`src/rtl/spi_slave_12b.sv`:
```
// spi_slave_12b: SPI mode-0 (CPOL=0, CPHA=0) responder.
// All SPI pins are oversampled in the clk domain. Words are shifted MSB
// first in both directions. Received words are presented on rx_data with a
// one-cycle rx_valid pulse. Transmit words are written into tx_buf while the
// block is idle and are re-sent on every frame until a new word is loaded.
// A frame that ends early (cs_n rises before WIDTH bits) pulses frame_err.

module spi_slave_12b #(
  parameter int WIDTH       = 12,
  parameter int SYNC_STAGES = 2
) (
  input  logic             clk,
  input  logic             rst,
  input  logic             sclk,
  input  logic             cs_n,
  input  logic             mosi,
  output logic             miso,
  input  logic [WIDTH-1:0] tx_data,
  input  logic             tx_load,
  output logic             tx_ready,
  output logic [WIDTH-1:0] rx_data,
  output logic             rx_valid,
  output logic             frame_err
);

  // Bit counter is wide enough to hold WIDTH itself (saturation value).
  localparam int               CNT_W    = $clog2(WIDTH + 1);
  localparam logic [CNT_W-1:0] CNT_MAX  = CNT_W'(WIDTH);
  localparam logic [CNT_W-1:0] CNT_LAST = CNT_W'(WIDTH - 1);

  // FSM encoding.
  localparam logic [1:0] IDLE  = 2'd0;
  localparam logic [1:0] SHIFT = 2'd1;
  localparam logic [1:0] DONE  = 2'd2;

  // Synchronizer chains. Index 0 is the stage nearest the pin.
  logic [SYNC_STAGES-1:0] sclk_sync;
  logic [SYNC_STAGES-1:0] cs_sync;
  logic [SYNC_STAGES-1:0] mosi_chain;
  // Fills with ones after reset; its last bit says the chains above now
  // carry real pin values instead of their reset values.
  logic [SYNC_STAGES-1:0] prime_sr;

  logic sclk_s;
  logic cs_s;
  logic mosi_sync;

  // Delayed copies used for edge detection, plus registered edge flags.
  logic sclk_dly;
  logic cs_dly;
  logic mosi_dly;
  logic sclk_rise;
  logic sclk_fall;
  logic cs_rise;
  logic cs_fall;
  // Set once cs_n has been observed high after reset. A frame may only
  // start from a fall seen while armed, so a cs_n held low through reset
  // must first return high before the next frame can begin.
  logic armed;

  // Datapath and control registers.
  logic [1:0]       state;
  logic [CNT_W-1:0] bit_cnt;
  logic [WIDTH-1:0] tx_buf;
  logic [WIDTH-1:0] tx_sr;
  logic [WIDTH-1:0] rx_sr;

  assign sclk_s    = sclk_sync[SYNC_STAGES-1];
  assign cs_s      = cs_sync[SYNC_STAGES-1];
  assign mosi_sync = mosi_chain[SYNC_STAGES-1];

  // Host side may write tx_buf only while no frame is in progress.
  assign tx_ready = (state == IDLE);

  // Synchronize the SPI pins; cs_n resets to its inactive (high) level.
  always_ff @(posedge clk or posedge rst) begin
    if (rst) begin
      sclk_sync  <= '0;
      cs_sync    <= '1;
      mosi_chain <= '0;
      prime_sr   <= '0;
    end else begin
      sclk_sync  <= {sclk_sync[SYNC_STAGES-2:0], sclk};
      cs_sync    <= {cs_sync[SYNC_STAGES-2:0], cs_n};
      mosi_chain <= {mosi_chain[SYNC_STAGES-2:0], mosi};
      prime_sr   <= {prime_sr[SYNC_STAGES-2:0], 1'b1};
    end
  end

  // Edge detection against one extra delayed flop. mosi is delayed by the
  // same amount so the data bit lines up with the registered sclk_rise.
  always_ff @(posedge clk or posedge rst) begin
    if (rst) begin
      sclk_dly  <= 1'b0;
      cs_dly    <= 1'b1;
      mosi_dly  <= 1'b0;
      sclk_rise <= 1'b0;
      sclk_fall <= 1'b0;
      cs_rise   <= 1'b0;
      cs_fall   <= 1'b0;
      armed     <= 1'b0;
    end else begin
      sclk_dly  <= sclk_s;
      cs_dly    <= cs_s;
      mosi_dly  <= mosi_sync;
      sclk_rise <= sclk_s & ~sclk_dly;
      sclk_fall <= ~sclk_s & sclk_dly;
      cs_rise   <= cs_s & ~cs_dly;
      cs_fall   <= ~cs_s & cs_dly;
      if (prime_sr[SYNC_STAGES-1] && cs_s) begin
        armed <= 1'b1;
      end
    end
  end

  // Frame FSM: loads, shifts in/out on sclk edges, cs_n edges take priority.
  always_ff @(posedge clk or posedge rst) begin
    if (rst) begin
      state     <= IDLE;
      bit_cnt   <= '0;
      tx_buf    <= '0;
      tx_sr     <= '0;
      rx_sr     <= '0;
      rx_data   <= '0;
      rx_valid  <= 1'b0;
      frame_err <= 1'b0;
      miso      <= 1'b0;
    end else begin
      rx_valid  <= 1'b0;
      frame_err <= 1'b0;
      case (state)
        IDLE: begin
          miso <= 1'b0;
          if (tx_load) begin
            tx_buf <= tx_data;
          end
          // The current tx_buf is committed at frame start; a load in the
          // same cycle only affects the following frame.
          if (cs_fall && armed) begin
            tx_sr   <= tx_buf;
            rx_sr   <= '0;
            bit_cnt <= '0;
            miso    <= tx_buf[WIDTH-1];
            state   <= SHIFT;
          end
        end

        SHIFT: begin
          if (cs_rise) begin
            // Early end of frame: drop the partial word, keep rx_data.
            frame_err <= 1'b1;
            rx_sr     <= '0;
            bit_cnt   <= '0;
            miso      <= 1'b0;
            state     <= IDLE;
          end else if (sclk_rise && (bit_cnt < CNT_MAX)) begin
            rx_sr   <= {rx_sr[WIDTH-2:0], mosi_dly};
            bit_cnt <= bit_cnt + 1'b1;
            if (bit_cnt == CNT_LAST) begin
              rx_data  <= {rx_sr[WIDTH-2:0], mosi_dly};
              rx_valid <= 1'b1;
              miso     <= 1'b0;
              state    <= DONE;
            end
          end else if (sclk_fall && (bit_cnt < CNT_MAX)) begin
            tx_sr <= {tx_sr[WIDTH-2:0], 1'b0};
            miso  <= tx_sr[WIDTH-2];
          end
        end

        DONE: begin
          // Extra sclk edges are ignored until the master releases cs_n.
          miso <= 1'b0;
          if (cs_rise) begin
            state <= IDLE;
          end
        end

        default: begin
          miso  <= 1'b0;
          state <= IDLE;
        end
      endcase
    end
  end

endmodule

```
`config.mk`:
```
export PLATFORM = asap7
export DESIGN_NAME = spi_slave_12b
export DESIGN_NICKNAME = d
export VERILOG_FILES = /design/src/rtl/spi_slave_12b.sv
export SDC_FILE = /design/constraint.sdc
export NUM_CORES = 1
export LEC_CHECK = 0
export ABC_AREA = 1
export ABC_CLOCK_PERIOD_IN_PS = 445
export BUFFER_PORTS_ARGS = -buffer_cell BUFx4_ASAP7_75t_R
export CAP_MARGIN = 10
export CORE_ASPECT_RATIO = 0.5
export CORE_MARGIN = 1
export CORE_UTILIZATION = 55
export CORNER = BC
export CTS_BUF_LIST = BUFx4_ASAP7_75t_R
export DETAILED_ROUTE_END_ITERATION = 8
export GPL_TIMING_DRIVEN = 0
export PLACE_DENSITY = 0.73
export SETUP_SLACK_MARGIN = 15.0
export SYNTH_ARGS = -nofsm -noshare
export SYNTH_HDL_FRONTEND = slang
export SYNTH_SLANG_ARGS = --single-unit
```
`constraint.sdc`:
```
# times in ps, capacitances in fF
create_clock -name clk -period 445 [get_ports clk]
set_input_delay 44.5 -clock clk [delete_from_list [all_inputs] [get_ports clk]]
set_output_delay 44.5 -clock clk [all_outputs]
set_load 1 [all_outputs]
```
Word-level counts from Yosys, hierarchy flattened
Cells that the tools add are included.
W data, S select, Z words.
- flip-flop bits (word level): 71
- input port bits: 18
- logic and storage cells: 87
- output and inout bits: 16
- multiplexer cells: 31
- add/subtract/negate cells: 1
- bitwise gates (word level): 9
- equality and inequality tests: 12
- reduce and logical (&&, ||, !) cells: 12
- order comparisons: 1
- operators by type and width (cell ; number):
    $mux W11 ; 7
    $pmux W11 S2 ; 2
    $mux W4 ; 3
    $mux W1 ; 11
    $mux W2 ; 5
    $ne A2 B2 Y1 const B ; 4
    $ne A4 B4 Y1 const B ; 2
    $pmux W4 S2 ; 1
    $reduce_and A4 Y1 ; 2
    $ne A3 B3 Y1 const B ; 2
    $pmux W2 S3 ; 1
    $not A1 Y1 ; 5
    $reduce_and A5 Y1 ; 1
    $add A4 B1 Y4 const B ; 1
    $and A1 B1 Y1 ; 4
    $eq A4 B4 Y1 const B ; 1
    $logic_and A1 B1 Y1 ; 4
    $lt A4 B4 Y1 const B ; 1
    $reduce_and A2 Y1 ; 2
    $reduce_and A3 Y1 ; 1
    $eq A2 B1 Y1 const B ; 1
    $eq A2 B2 Y1 const B ; 1
    $logic_not A2 Y1 ; 1
    $ne A2 B1 Y1 const B ; 1
    other kinds (2) ; 2

Depth between registers and ports, before layout
Gate-level depths: netlist of run 1.
- depth in word-level cells: 6
- mapped depth: 8
- mapped depth without buffers: 7

Worst setup path before layout of run 1
Ideal clock, no wire load.
- kind: register to register
- start point: register state[0]
- end point: register rx_data[1]
- setup time: 15.1 ps
- arrival: 158.8 ps
- buffers on the path: 1
- path slack: 271.0 ps
- data required time: 429.9 ps
- stages on the path, launching flop included: 8
- path through: DFFASRHQNx1 > INVx3 > NAND3x2 > NOR2x2 > AND2x4 > BUFx12f > NOR2x1 > AOI21x1
- word-level cells in the longest chain between the ends: 2
- RTL lines (element ; line ; source):
    start: declaration ; 62 ; logic [1:0] state;
    start signal: assignment ; 119 ; state <= IDLE;
    start signal: assignment ; 144 ; state <= SHIFT;
    start signal: assignment ; 155 ; state <= IDLE;
    $eq A2 B1 Y1 ; 131 ; case (state)
    $reduce_and A4 Y1 (no line) ; -- ;
    end signal: assignment ; 160 ; rx_data <= {rx_sr[WIDTH-2:0], mosi_dly};
    end: declaration ; 21 ; output logic [WIDTH-1:0] rx_data,
Every way passes these cells.
A chain may end at the register's enable or synchronous reset.

Final worst setup path of run 1
- start point: register state[0]
- end point: output port tx_ready
- word-level cells in the longest chain between the ends: 1
- RTL lines (element ; line ; source):
    $logic_not A2 Y1 ; 73 ; assign tx_ready = (state == IDLE);
    end: declaration ; 20 ; output logic tx_ready,
Every way passes these cells.

==> impl_metrics.tcl, run 1 <==
set metrics [dict create \
    grt_max_degree 42 \
    path_class "flip-flop to primary output" \
    p_leak_nw 25.8 \
    layout-drive-gt1-share 0.241 \
    gr-usage-m2 0.161 \
    finalNetCount 424 \
    ios 34 \
    setup.worst_path.end_class "primary output" \
    grt_util_m3 0.141 \
    viasPerCell 6.05 \
    dr.pass1.iters 3 \
    hold_path_class "input pin to flip-flop" \
    fmaxAchievable_mhz 4830 \
    grt_pass1_vias 2677 \
    timing.hold.ws_ps 10.8 \
    peakVddDrop_mv 3.95 \
    grt_pass1_wl_mm 1.24 \
    crit_path_start_kind "flip-flop" \
    ys_ff_latch 71 \
    ys_seq_area_frac 0.560 \
    die_height_um 8.61 \
    drt_wl_total_um 715 \
    relSlewSlack 0.651 \
    tightest_slew_ps 112 \
    dieArea_um2 131 \
    dp_hpwl_um 525 \
    gp_congestion 0.516 \
    rsz0062_at_grt "false" \
    max-clock-path-buffers 2 \
    worstPathRequired_ps 401 \
    die-width_um 15.2 \
    multi_input_area_um2 17.9 \
    vias 2778 \
    arrival_ps 163 \
    status "finished clean" \
    m4_usage 0.0342 \
    layout_commonest_cell "TIEHIx1" \
    nFillCells 432 \
    min_period_ps 207 \
    cts_max_level 3 \
    antenna-diode-count 0 \
    syn_area_per_cell_um2 0.167 \
    area_delta_synth_final_pct 20.6 \
    io_buffers 33 \
    num_rows 24 \
    path_clk_slew_ps 18 \
    place_inst 440 \
    drt-wirelength-per-cell_um 1.56 \
    p_total_uw 778 \
    grt.busiest_layer "M2" \
    maxCapViolCount 0 \
    clockRootBuffer "BUFx4" \
    hold_viol_final 0 \
    ant_nets 0 \
    synthCells 287 \
    drc_errors 0 \
    grt_usage 0.0727 \
    synthDistinctLibCells 28 \
    cts_made_buffers 9 \
    fin_tns_setup_ps 0 \
    final-setup-viol-count 0 \
    skew_ps 2.87 \
    power_density_nw_per_um2 13400 \
    start_util 0.563 \
    ctsResizeCount 0 \
    slew_viol_final 0 \
    drtIter0Drc 110 \
    cts_tree "done" \
    worstPathMaxFanout 5 \
    synthesis.area_um2 48.1 \
    fin_crit_sh 0.465 \
    final_cell_mix "TIEHIx1, DFFASRHQNx1, BUFx4" \
    core-area_um2 85.4 \
    synth_warnings 1 \
    grt-ovfl-total 0 \
    clock_sinks 71 \
    clk_latency_ps 47 \
    seq_area_um2 26.9 \
    layout.cells.non_filler 459 \
]
[metrics by stage]
stage / utilization / cell area (µm²) / setup WS (ps)
2_1_floorplan: - / 51.2 / 211
3_5_place_dp: 0.659 / 56.3 / 258
3_3_place_gp: 0.655 / 55.9 / 158
5_1_grt: 0.679 / 58.0 / 234
4_1_cts: 0.679 / 58.0 / 239
6_report: 0.679 / 58.0 / 238
[state kept, by name, summed over array words and instances (netlist names), 4 cells and up]
register / cells
bit_cnt: 4
rx_data: 12
rx_sr: 11
tx_buf: 12
tx_sr: 11
[what timing repair did]
action | 4_1_cts | 5_1_grt
setup buffers | 0 | 0
hold endpoints to repair | 3 | 0
hold buffers | 3 | 0
setup endpoints to repair | 0 | 0
[layout make-up]
type	instances	area share
Multi-Input combinational cell	164	0.309
Sequential cell	71	0.464
Clock buffer	9	0.0158
Inverter	37	0.0294
Tap cell	48	0.0241
Clock inverter	7	0.00981
Tie cell	72	0.0543
Timing Repair Buffer	37	0.0674
Buffer	14	0.0256
[critical path: stages (launching register included)]
cell and delay [ps]:
DFFASRHQNx1 58, NAND2x2 21, INVx2 13, BUFx4 22
[cell usage after synthesis]
cell,number,area (µm²)
XOR2x2,1,0.160
NAND2x2,1,0.146
TIEHIx1,1,0.0437
OAI22x1,12,1.75
OA31x2,1,0.219
AND2x2,3,0.262
BUFx2,6,0.437
OAI21x1,16,1.87
NAND3x1,10,1.60
AND3x1,3,0.262
NAND2x1,29,2.54
DFFASRHQNx1,71,26.9
BUFx12f,1,0.262
BUFx6f,3,0.437
OA21x2,13,1.33
NAND3x2,1,0.292
INVx3,1,0.0729
BUFx3,4,0.350
AND2x4,1,0.146
NOR2x2,5,0.729
XNOR2x2,1,0.160
AOI22x1,1,0.146
NOR3x1,2,0.321
INVx1,33,1.44
INVx2,3,0.175
NOR2x1,25,2.19
AOI21x1,14,1.63
AO21x1,25,2.19
[layer usage]
| layer | up-vias | wire length, µm |
|---|---|---|
| M5 | 0 | 20 |
| M3 | 103 | 365 |
| M1 | 1089 | - |
| M6 | 0 | 0 |
| M4 | 24 | 48 |
| M2 | 1562 | 281 |
| M7 | - | 0 |
[worst paths after layout]
check	from	end	slack (ps)	cells past startpoint
worst max-delay path	state[0]	tx_ready	238	3
worst min-delay path	cs_n	cs_sync[0]	11	2
worst max register to register	state[0]	rx_data[2]	251	7
worst min register to register	sclk_sync[0]	sclk_sync[1]	30	1
max in group asynchronous	rst	rx_data[6]	359	3
min in group asynchronous	rst	tx_sr[0]	21	2
[logic make-up after synthesis]
group / synth area share
simple gates: 0.177
flops: 0.560
other cells: 0.000910
xor+xnor: 0.00667
compound gates: 0.190
buf+inv: 0.0661
[power by group]
part | internal [mW] | switching (mW)
clock | 0.0575 | 0.0916
sequential | 0.258 | 0.0412
combinational | 0.140 | 0.191
Note: power is estimated with default switching activity, not from simulation.
==> run 2: changes to the inputs <==
--- a/config.mk
+++ b/config.mk
@@ -5,8 +5,8 @@
 export SDC_FILE = /design/constraint.sdc
 export NUM_CORES = 1
 export LEC_CHECK = 0
-export ABC_AREA = 1
-export ABC_CLOCK_PERIOD_IN_PS = 445
+export ABC_AREA = 0
+export ABC_CLOCK_PERIOD_IN_PS = 170
 export BUFFER_PORTS_ARGS = -buffer_cell BUFx4_ASAP7_75t_R
 export CAP_MARGIN = 10
 export CORE_ASPECT_RATIO = 0.5
@@ -16,7 +16,7 @@
 export CTS_BUF_LIST = BUFx4_ASAP7_75t_R
 export DETAILED_ROUTE_END_ITERATION = 8
 export GPL_TIMING_DRIVEN = 0
-export PLACE_DENSITY = 0.73
+export PLACE_DENSITY = 0.77
 export SETUP_SLACK_MARGIN = 15.0
 export SYNTH_ARGS = -nofsm -noshare
 export SYNTH_HDL_FRONTEND = slang
==> constraint.sdc (replaced) <==
# times in ps, capacitances in fF
create_clock -name clk -period 170 [get_ports clk]
set_input_delay 17 -clock clk [delete_from_list [all_inputs] [get_ports clk]]
set_output_delay 17 -clock clk [all_outputs]
set_load 1 [all_outputs]
==> run 2 against run 1 <==
Net effect:
- the run now ends with negative setup slack unresolved
- combinational power grew 72%
- total power up 110%
- via count up 16%
- hold slack worse by 1.2 ps
- critical endpoint is now rx_sr[6]
==> impl_metrics.tcl, run 2 <==
set metrics [dict create \
    num_rows 23 \
    synth_top_area_cell "DFFASRHQNx1" \
    vias 3216 \
    path_clk_slew_ps 15 \
    synth.area.top_cells "DFFASRHQNx1, AOI21x1, AND3x1" \
    drt-wirelength-per-cell_um 1.77 \
    nFillCells 384 \
    drt_wl_total_um 885 \
    dr.pass1.iters 4 \
    gp_congestion 0.510 \
    synthDistinctLibCells 31 \
    grt_pass1_wl_mm 1.35 \
    fin_tns_setup_ps -242 \
    rr_worst_depth 7 \
    start_util 0.573 \
    place_area_um2 54.0 \
    timing.hold.ws_ps 9.64 \
    hold_viol_final 0 \
    fin_crit_sh 1.06 \
    rrSetupSlack_ps -10 \
    arrival_ps 211 \
    pre_cts_slack_ps -19.0 \
    layout_commonest_cell "TIEHIx1" \
    synthesis.area_um2 45.5 \
    grt_usage 0.0840 \
    yosys_most_used_dff "DFFASRHQNx1" \
    core-area_um2 79.5 \
    syn_area_per_cell_um2 0.170 \
    io_buffers 33 \
    ys_ff_latch 71 \
    yosysMostFrequentCell "DFFASRHQNx1" \
    hp-start "cs_n" \
    seq_area_um2 26.9 \
    async_flop_share 1.00 \
    relSlewSlack 0.292 \
    antenna-diode-count 0 \
    path_class "flip-flop to flip-flop" \
    grt_max_degree 72 \
    synth_common_cells "DFFASRHQNx1, INVx1, AND3x1" \
    worstPathRequired_ps 201 \
    area_delta_synth_final_pct 37.8 \
    top_regs "rx_data x12, tx_buf x12" \
    hold_path_class "input pin to flip-flop" \
    synth_top_area_frac 0.591 \
    synthCells 268 \
    grt-ovfl-total 0 \
    cts_made_buffers 9 \
    r2r-start "state[1]" \
    violations "negative setup slack" \
    cts_max_level 3 \
    clock_sinks 71 \
    synth_warnings 1 \
    cts_tree "done" \
    setup_slack_ps -10.3 \
    grt_pass1_vias 2871 \
    status "finished, violations left" \
    max-clock-path-buffers 2 \
    clk_latency_ps 46 \
    clockRootBuffer "BUFx4" \
    min_to "cs_sync[0]" \
    power_density_nw_per_um2 25700 \
    drc_errors 0 \
    maxCapViolCount 0 \
    drtIter0Drc 61 \
    p_total_mw 1.61 \
    stdcell_area_um2 62.7 \
    layout-drive-gt1-share 0.410 \
    fmaxAchievable_mhz 5550 \
    finalNetCount 469 \
    final_cell_mix "TIEHIx1, DFFASRHQNx1, BUFx4" \
    skew_ps 2.53 \
    ios 34 \
    r2r-end "rx_sr[6]" \
    viasPerCell 6.43 \
    setup.worst_path.end_class "flip-flop" \
    ys_seq_area_frac 0.591 \
    die-width_um 14.9 \
    final-setup-viol-count 37 \
    min_path_cells 4 \
    crit_path_start_kind "flip-flop" \
    multi_input_area_um2 16.4 \
    min_period_ps 180 \
    dieArea_um2 125 \
    dp_hpwl_um 512 \
    tightest_slew_ps 227 \
    worstPathMaxFanout 5 \
    die_height_um 8.43 \
    peakVddDrop_mv 10.7 \
    rsz0062_at_grt "true" \
    slew_viol_final 0 \
    ant_nets 0 \
    p_leak_nw 33.1 \
]
==> run 2: cells by family (layout without fill, tap and decap cells) <==
logic type,count (synthesis),count (layout),synth area share
AND/OR/NAND/NOR,65,65,0.134
AO/OA/AOI/OAI,82,82,0.206
flip-flops,71,71,0.591
other,1,72,0.000961
buffers and inverters,49,164,0.0688
==> run 2: area by class of cell <==
type | instances | share of cell area
flip-flops and latches | 71 | 0.429
clock buffers | 11 | 0.0179
inverters | 32 | 0.0242
multi-input cells | 147 | 0.261
well taps | 46 | 0.0214
repair buffers | 101 | 0.156
plain buffers | 17 | 0.0377
tie cells | 72 | 0.0502
clock inverters | 3 | 0.00279
==> run 2: worst max-delay path, stage by stage (launching register included) <==
cell and delay [ps]:
DFFASRHQNx1 45, BUFx6f 18, INVx4 6, OR3x2 27, OA211x2 25, BUFx6f 17
BUFx12f 15, OAI22x1 10
==> run 2: worst max-delay path by stage <==
stage,startpoint,to
2_1_floorplan,state[0],tx_sr[1]
3_3_place_gp,state[0],tx_sr[3]
3_5_place_dp,state[0],tx_sr[3]
4_1_cts,state[0],rx_sr[6]
5_1_grt,state[1],rx_sr[0]
6_report,state[1],rx_sr[6]
==> run 2: what timing repair did <==
item,in CTS,in global routing
setup endpoints to repair,55,55
gates resized for setup,19,23
gates cloned,4,2
pin swaps,10,5
setup buffers,21,8
hold buffers,21,12
endpoints found under the hold margin,15,12
==> run 2: per-stage QoR <==
step | instances | utilization
6_report | 500 | 0.789
5_1_grt | 500 | 0.789
4_1_cts | 478 | 0.752
3_5_place_dp | 418 | 0.680
3_3_place_gp | 418 | 0.680
2_1_floorplan | 339 | -
==> run 2: per-layer routing <==
| metal | global-route usage | vias to the layer above | wire (µm) |
|---|---|---|---|
| M1 | - | 1202 | - |
| M2 | 0.179 | 1781 | 298 |
| M3 | 0.172 | 203 | 481 |
| M4 | 0.0357 | 30 | 81 |
| M5 | 0.0250 | 0 | 24 |
| M6 | 0 | 0 | 0 |
| M7 | 0 | - | 0 |
==> run 2: power breakdown <==
group / switching (mW) / leakage (nW) / internal, mW / total [mW]
logic: 0.254 / 24.2 / 0.315 / 0.569
clock network: 0.200 / 0.935 / 0.159 / 0.359
registers: 0.0705 / 7.96 / 0.616 / 0.686
total: 0.524 / 33.1 / 1.09 / 1.61
==> run 3: changes to the inputs <==
--- a/config.mk
+++ b/config.mk
@@ -5,8 +5,8 @@
 export SDC_FILE = /design/constraint.sdc
 export NUM_CORES = 1
 export LEC_CHECK = 0
-export ABC_AREA = 0
-export ABC_CLOCK_PERIOD_IN_PS = 170
+export ABC_AREA = 1
+export ABC_CLOCK_PERIOD_IN_PS = 230
 export BUFFER_PORTS_ARGS = -buffer_cell BUFx4_ASAP7_75t_R
 export CAP_MARGIN = 10
 export CORE_ASPECT_RATIO = 0.5
@@ -14,9 +14,10 @@
 export CORE_UTILIZATION = 55
 export CORNER = BC
 export CTS_BUF_LIST = BUFx4_ASAP7_75t_R
+export CTS_CLUSTER_DIAMETER = 15
 export DETAILED_ROUTE_END_ITERATION = 8
 export GPL_TIMING_DRIVEN = 0
-export PLACE_DENSITY = 0.77
+export PLACE_DENSITY = 0.73
 export SETUP_SLACK_MARGIN = 15.0
 export SYNTH_ARGS = -nofsm -noshare
 export SYNTH_HDL_FRONTEND = slang
==> constraint.sdc (replaced) <==
# times in ps, capacitances in fF
create_clock -name clk -period 230 [get_ports clk]
set_input_delay 23 -clock clk [delete_from_list [all_inputs] [get_ports clk]]
set_output_delay 23 -clock clk [all_outputs]
set_load 1 [all_outputs]
==> run 3 against run 2 <==
Net effect:
- the run ends with negative hold slack unresolved
- clock-buffer cell count decreased by 2
- sequential share of layout area grew 2.6 points
- combinational power increased by 13%
- maximum frequency is 6.8% lower
- clock power decreased by 20%
- hold slack worse by 11 ps
- sequential power fell by 16%
- first-iteration DRC count grew 79%
- cell area fell by 5.8%
- total power shrank 6.4%
- critical path type unchanged
- die area grew 4.5%
- via count fell by 11%
==> impl_metrics.tcl, run 3 (synthesis gave the netlist of run 1 again) <==
set metrics [dict create \
    status "finished, violations left" \
    rrSetupSlack_ps 36 \
    clock_sinks 71 \
    core-area_um2 85.4 \
    peakVddDrop_mv 7.65 \
    finalNetCount 439 \
    relSlewSlack 0.653 \
    fin_crit_sh 0.841 \
    grt_max_degree 42 \
    ios 34 \
    layout-drive-gt1-share 0.268 \
    sequentialPowerShare 0.383 \
    num_rows 24 \
    cts_tree "done" \
    p_total_mw 1.51 \
    dr_wl_m3_um 372 \
    ant_nets 0 \
    grt_usage 0.0734 \
    dieArea_um2 131 \
    crit_path_start_kind "flip-flop" \
    routed-wl-m4_um 54 \
    dp_hpwl_um 525 \
    ctsResizeCount 0 \
    grt_pass1_vias 2762 \
    r2r-start "state[0]" \
    layout_commonest_cell "TIEHIx1" \
    dr.pass1.iters 3 \
    cts_made_buffers 9 \
    vias 2852 \
    worstPathMaxFanout 10 \
    gp_congestion 0.516 \
    hold_path_class "input pin to asynchronous set/reset pin" \
    cts_hold_buf 17 \
    path_class "flip-flop to flip-flop" \
    start_util 0.563 \
    rsz0062_at_grt "false" \
    fmaxAchievable_mhz 5170 \
    grt_pass1_wl_mm 1.25 \
    area_delta_synth_final_pct 22.9 \
    skew_ps 3.15 \
    max_stage_delay_ps 58 \
    m2_length_um 276 \
    place_inst 440 \
    power_density_nw_per_um2 25600 \
    cts_max_level 3 \
    swShare 0.415 \
    r2r-end "rx_data[2]" \
    top_regs "rx_data x12, tx_buf x12" \
    drtIter0Drc 109 \
    pre_cts_slack_ps 43.0 \
    drc_errors 0 \
    crit_chain "INVx3 -> NAND3x2 -> NOR2x2 -> AND2x4 -> BUFx12f -> NOR2x1 -> AOI21x1" \
    setup.worst_path.end_class "flip-flop" \
    arrival_ps 227 \
    final_cell_mix "TIEHIx1, DFFASRHQNx1, BUFx4" \
    clkPwrFrac 0.191 \
    die-width_um 15.2 \
    io_buffers 33 \
    timing.hold.ws_ps -1.14 \
    setup_slack_ps 36.5 \
    power_switching_uw 627 \
    rr_worst_depth 7 \
    max-clock-path-buffers 2 \
    violations "negative hold slack" \
    critPathSlowestCell "DFFASRHQNx1" \
    final-setup-viol-count 0 \
    worstPathRequired_ps 263 \
    p_int_uw 884 \
    power_frac_comb 0.427 \
    path_buf_inv 2 \
    clockRootBuffer "BUFx4" \
    cp-startpoint "state[0]" \
    path_clk_slew_ps 18 \
    viasPerCell 6.02 \
    tightest_slew_ps 111 \
    grt-ovfl-total 0 \
    layout.cells.non_filler 474 \
    cts_setup_buffers 0 \
    critPathTopFamily "simple AND/OR/NAND/NOR gates" \
    clk_latency_ps 47 \
    die_height_um 8.61 \
    drt-wirelength-per-cell_um 1.53 \
    hold_viol_final 5 \
    p_leak_nw 26.5 \
    drt_wl_total_um 724 \
    slew_viol_final 0 \
    nFillCells 419 \
    fin_tns_setup_ps 0 \
    maxCapViolCount 0 \
    antenna-diode-count 0 \
    min_period_ps 194 \
]
==> run 3: cell count changes in the layout (fill, tap and decap cells not counted), moves of 12 or more <==
cell and delta:
NAND2x1 +22, AND3x1 -21, BUFx3 -21, NOR2x1 +20, BUFx6f -19, OAI21x1 +12
==> run 3: metal layers <==
metal | up-vias | share of wire | track usage
M4 | 24 | 0.075 | 0.0349
M6 | 0 | 0 | 0
M3 | 115 | 0.51 | 0.145
M7 | - | 0 | 0
M2 | 1594 | 0.38 | 0.159
M5 | 0 | 0.029 | 0.0206
M1 | 1119 | - | -
==> run 3: cell type report <==
class / count / area, µm² / area share
clock inverter: 7 / 0.569 / 0.00962
inverter: 37 / 1.71 / 0.0289
tie: 72 / 3.15 / 0.0533
clock buffer: 9 / 0.919 / 0.0155
buffer: 14 / 1.49 / 0.0252
tap: 48 / 1.40 / 0.0237
timing repair buffer: 52 / 5.00 / 0.0846
multi-input combinational: 164 / 17.9 / 0.304
sequential: 71 / 26.9 / 0.456
==> run 3: metrics by stage <==
stage / instance area (µm²) / utilization
after floorplan: 51.2 / -
after global placement: 55.9 / 0.655
after detailed placement: 56.3 / 0.659
after CTS: 59.0 / 0.691
after global routing: 59.1 / 0.692
final: 59.1 / 0.692
==> run 3: power groups by stage <==
stage	Combinational, mW	Clock [mW]	Sequential (mW)
global route	0.674	0.304	0.584
finish	0.644	0.288	0.578
global placement	0.625	0	0.588
detailed placement	0.639	0	0.588
floorplan	0.566	0	0.578
CTS	0.646	0.292	0.578
==> run 3: worst register-to-register path: stages (launching register included) <==
cell	delay, ps
DFFASRHQNx1	58
INVx3	19
NAND3x2	21
NOR2x2	18
AND2x4	22
BUFx12f	19
NOR2x1	14
AOI21x1	10
==> run 3: how the worst max path moves through the flow <==
stage	end	cells after the start
finish	rx_data[2]	7
CTS	rx_data[2]	7
detailed placement	rx_data[0]	7
global route	rx_data[4]	7
global placement	cs_sync[0]	2
floorplan	cs_dly	1
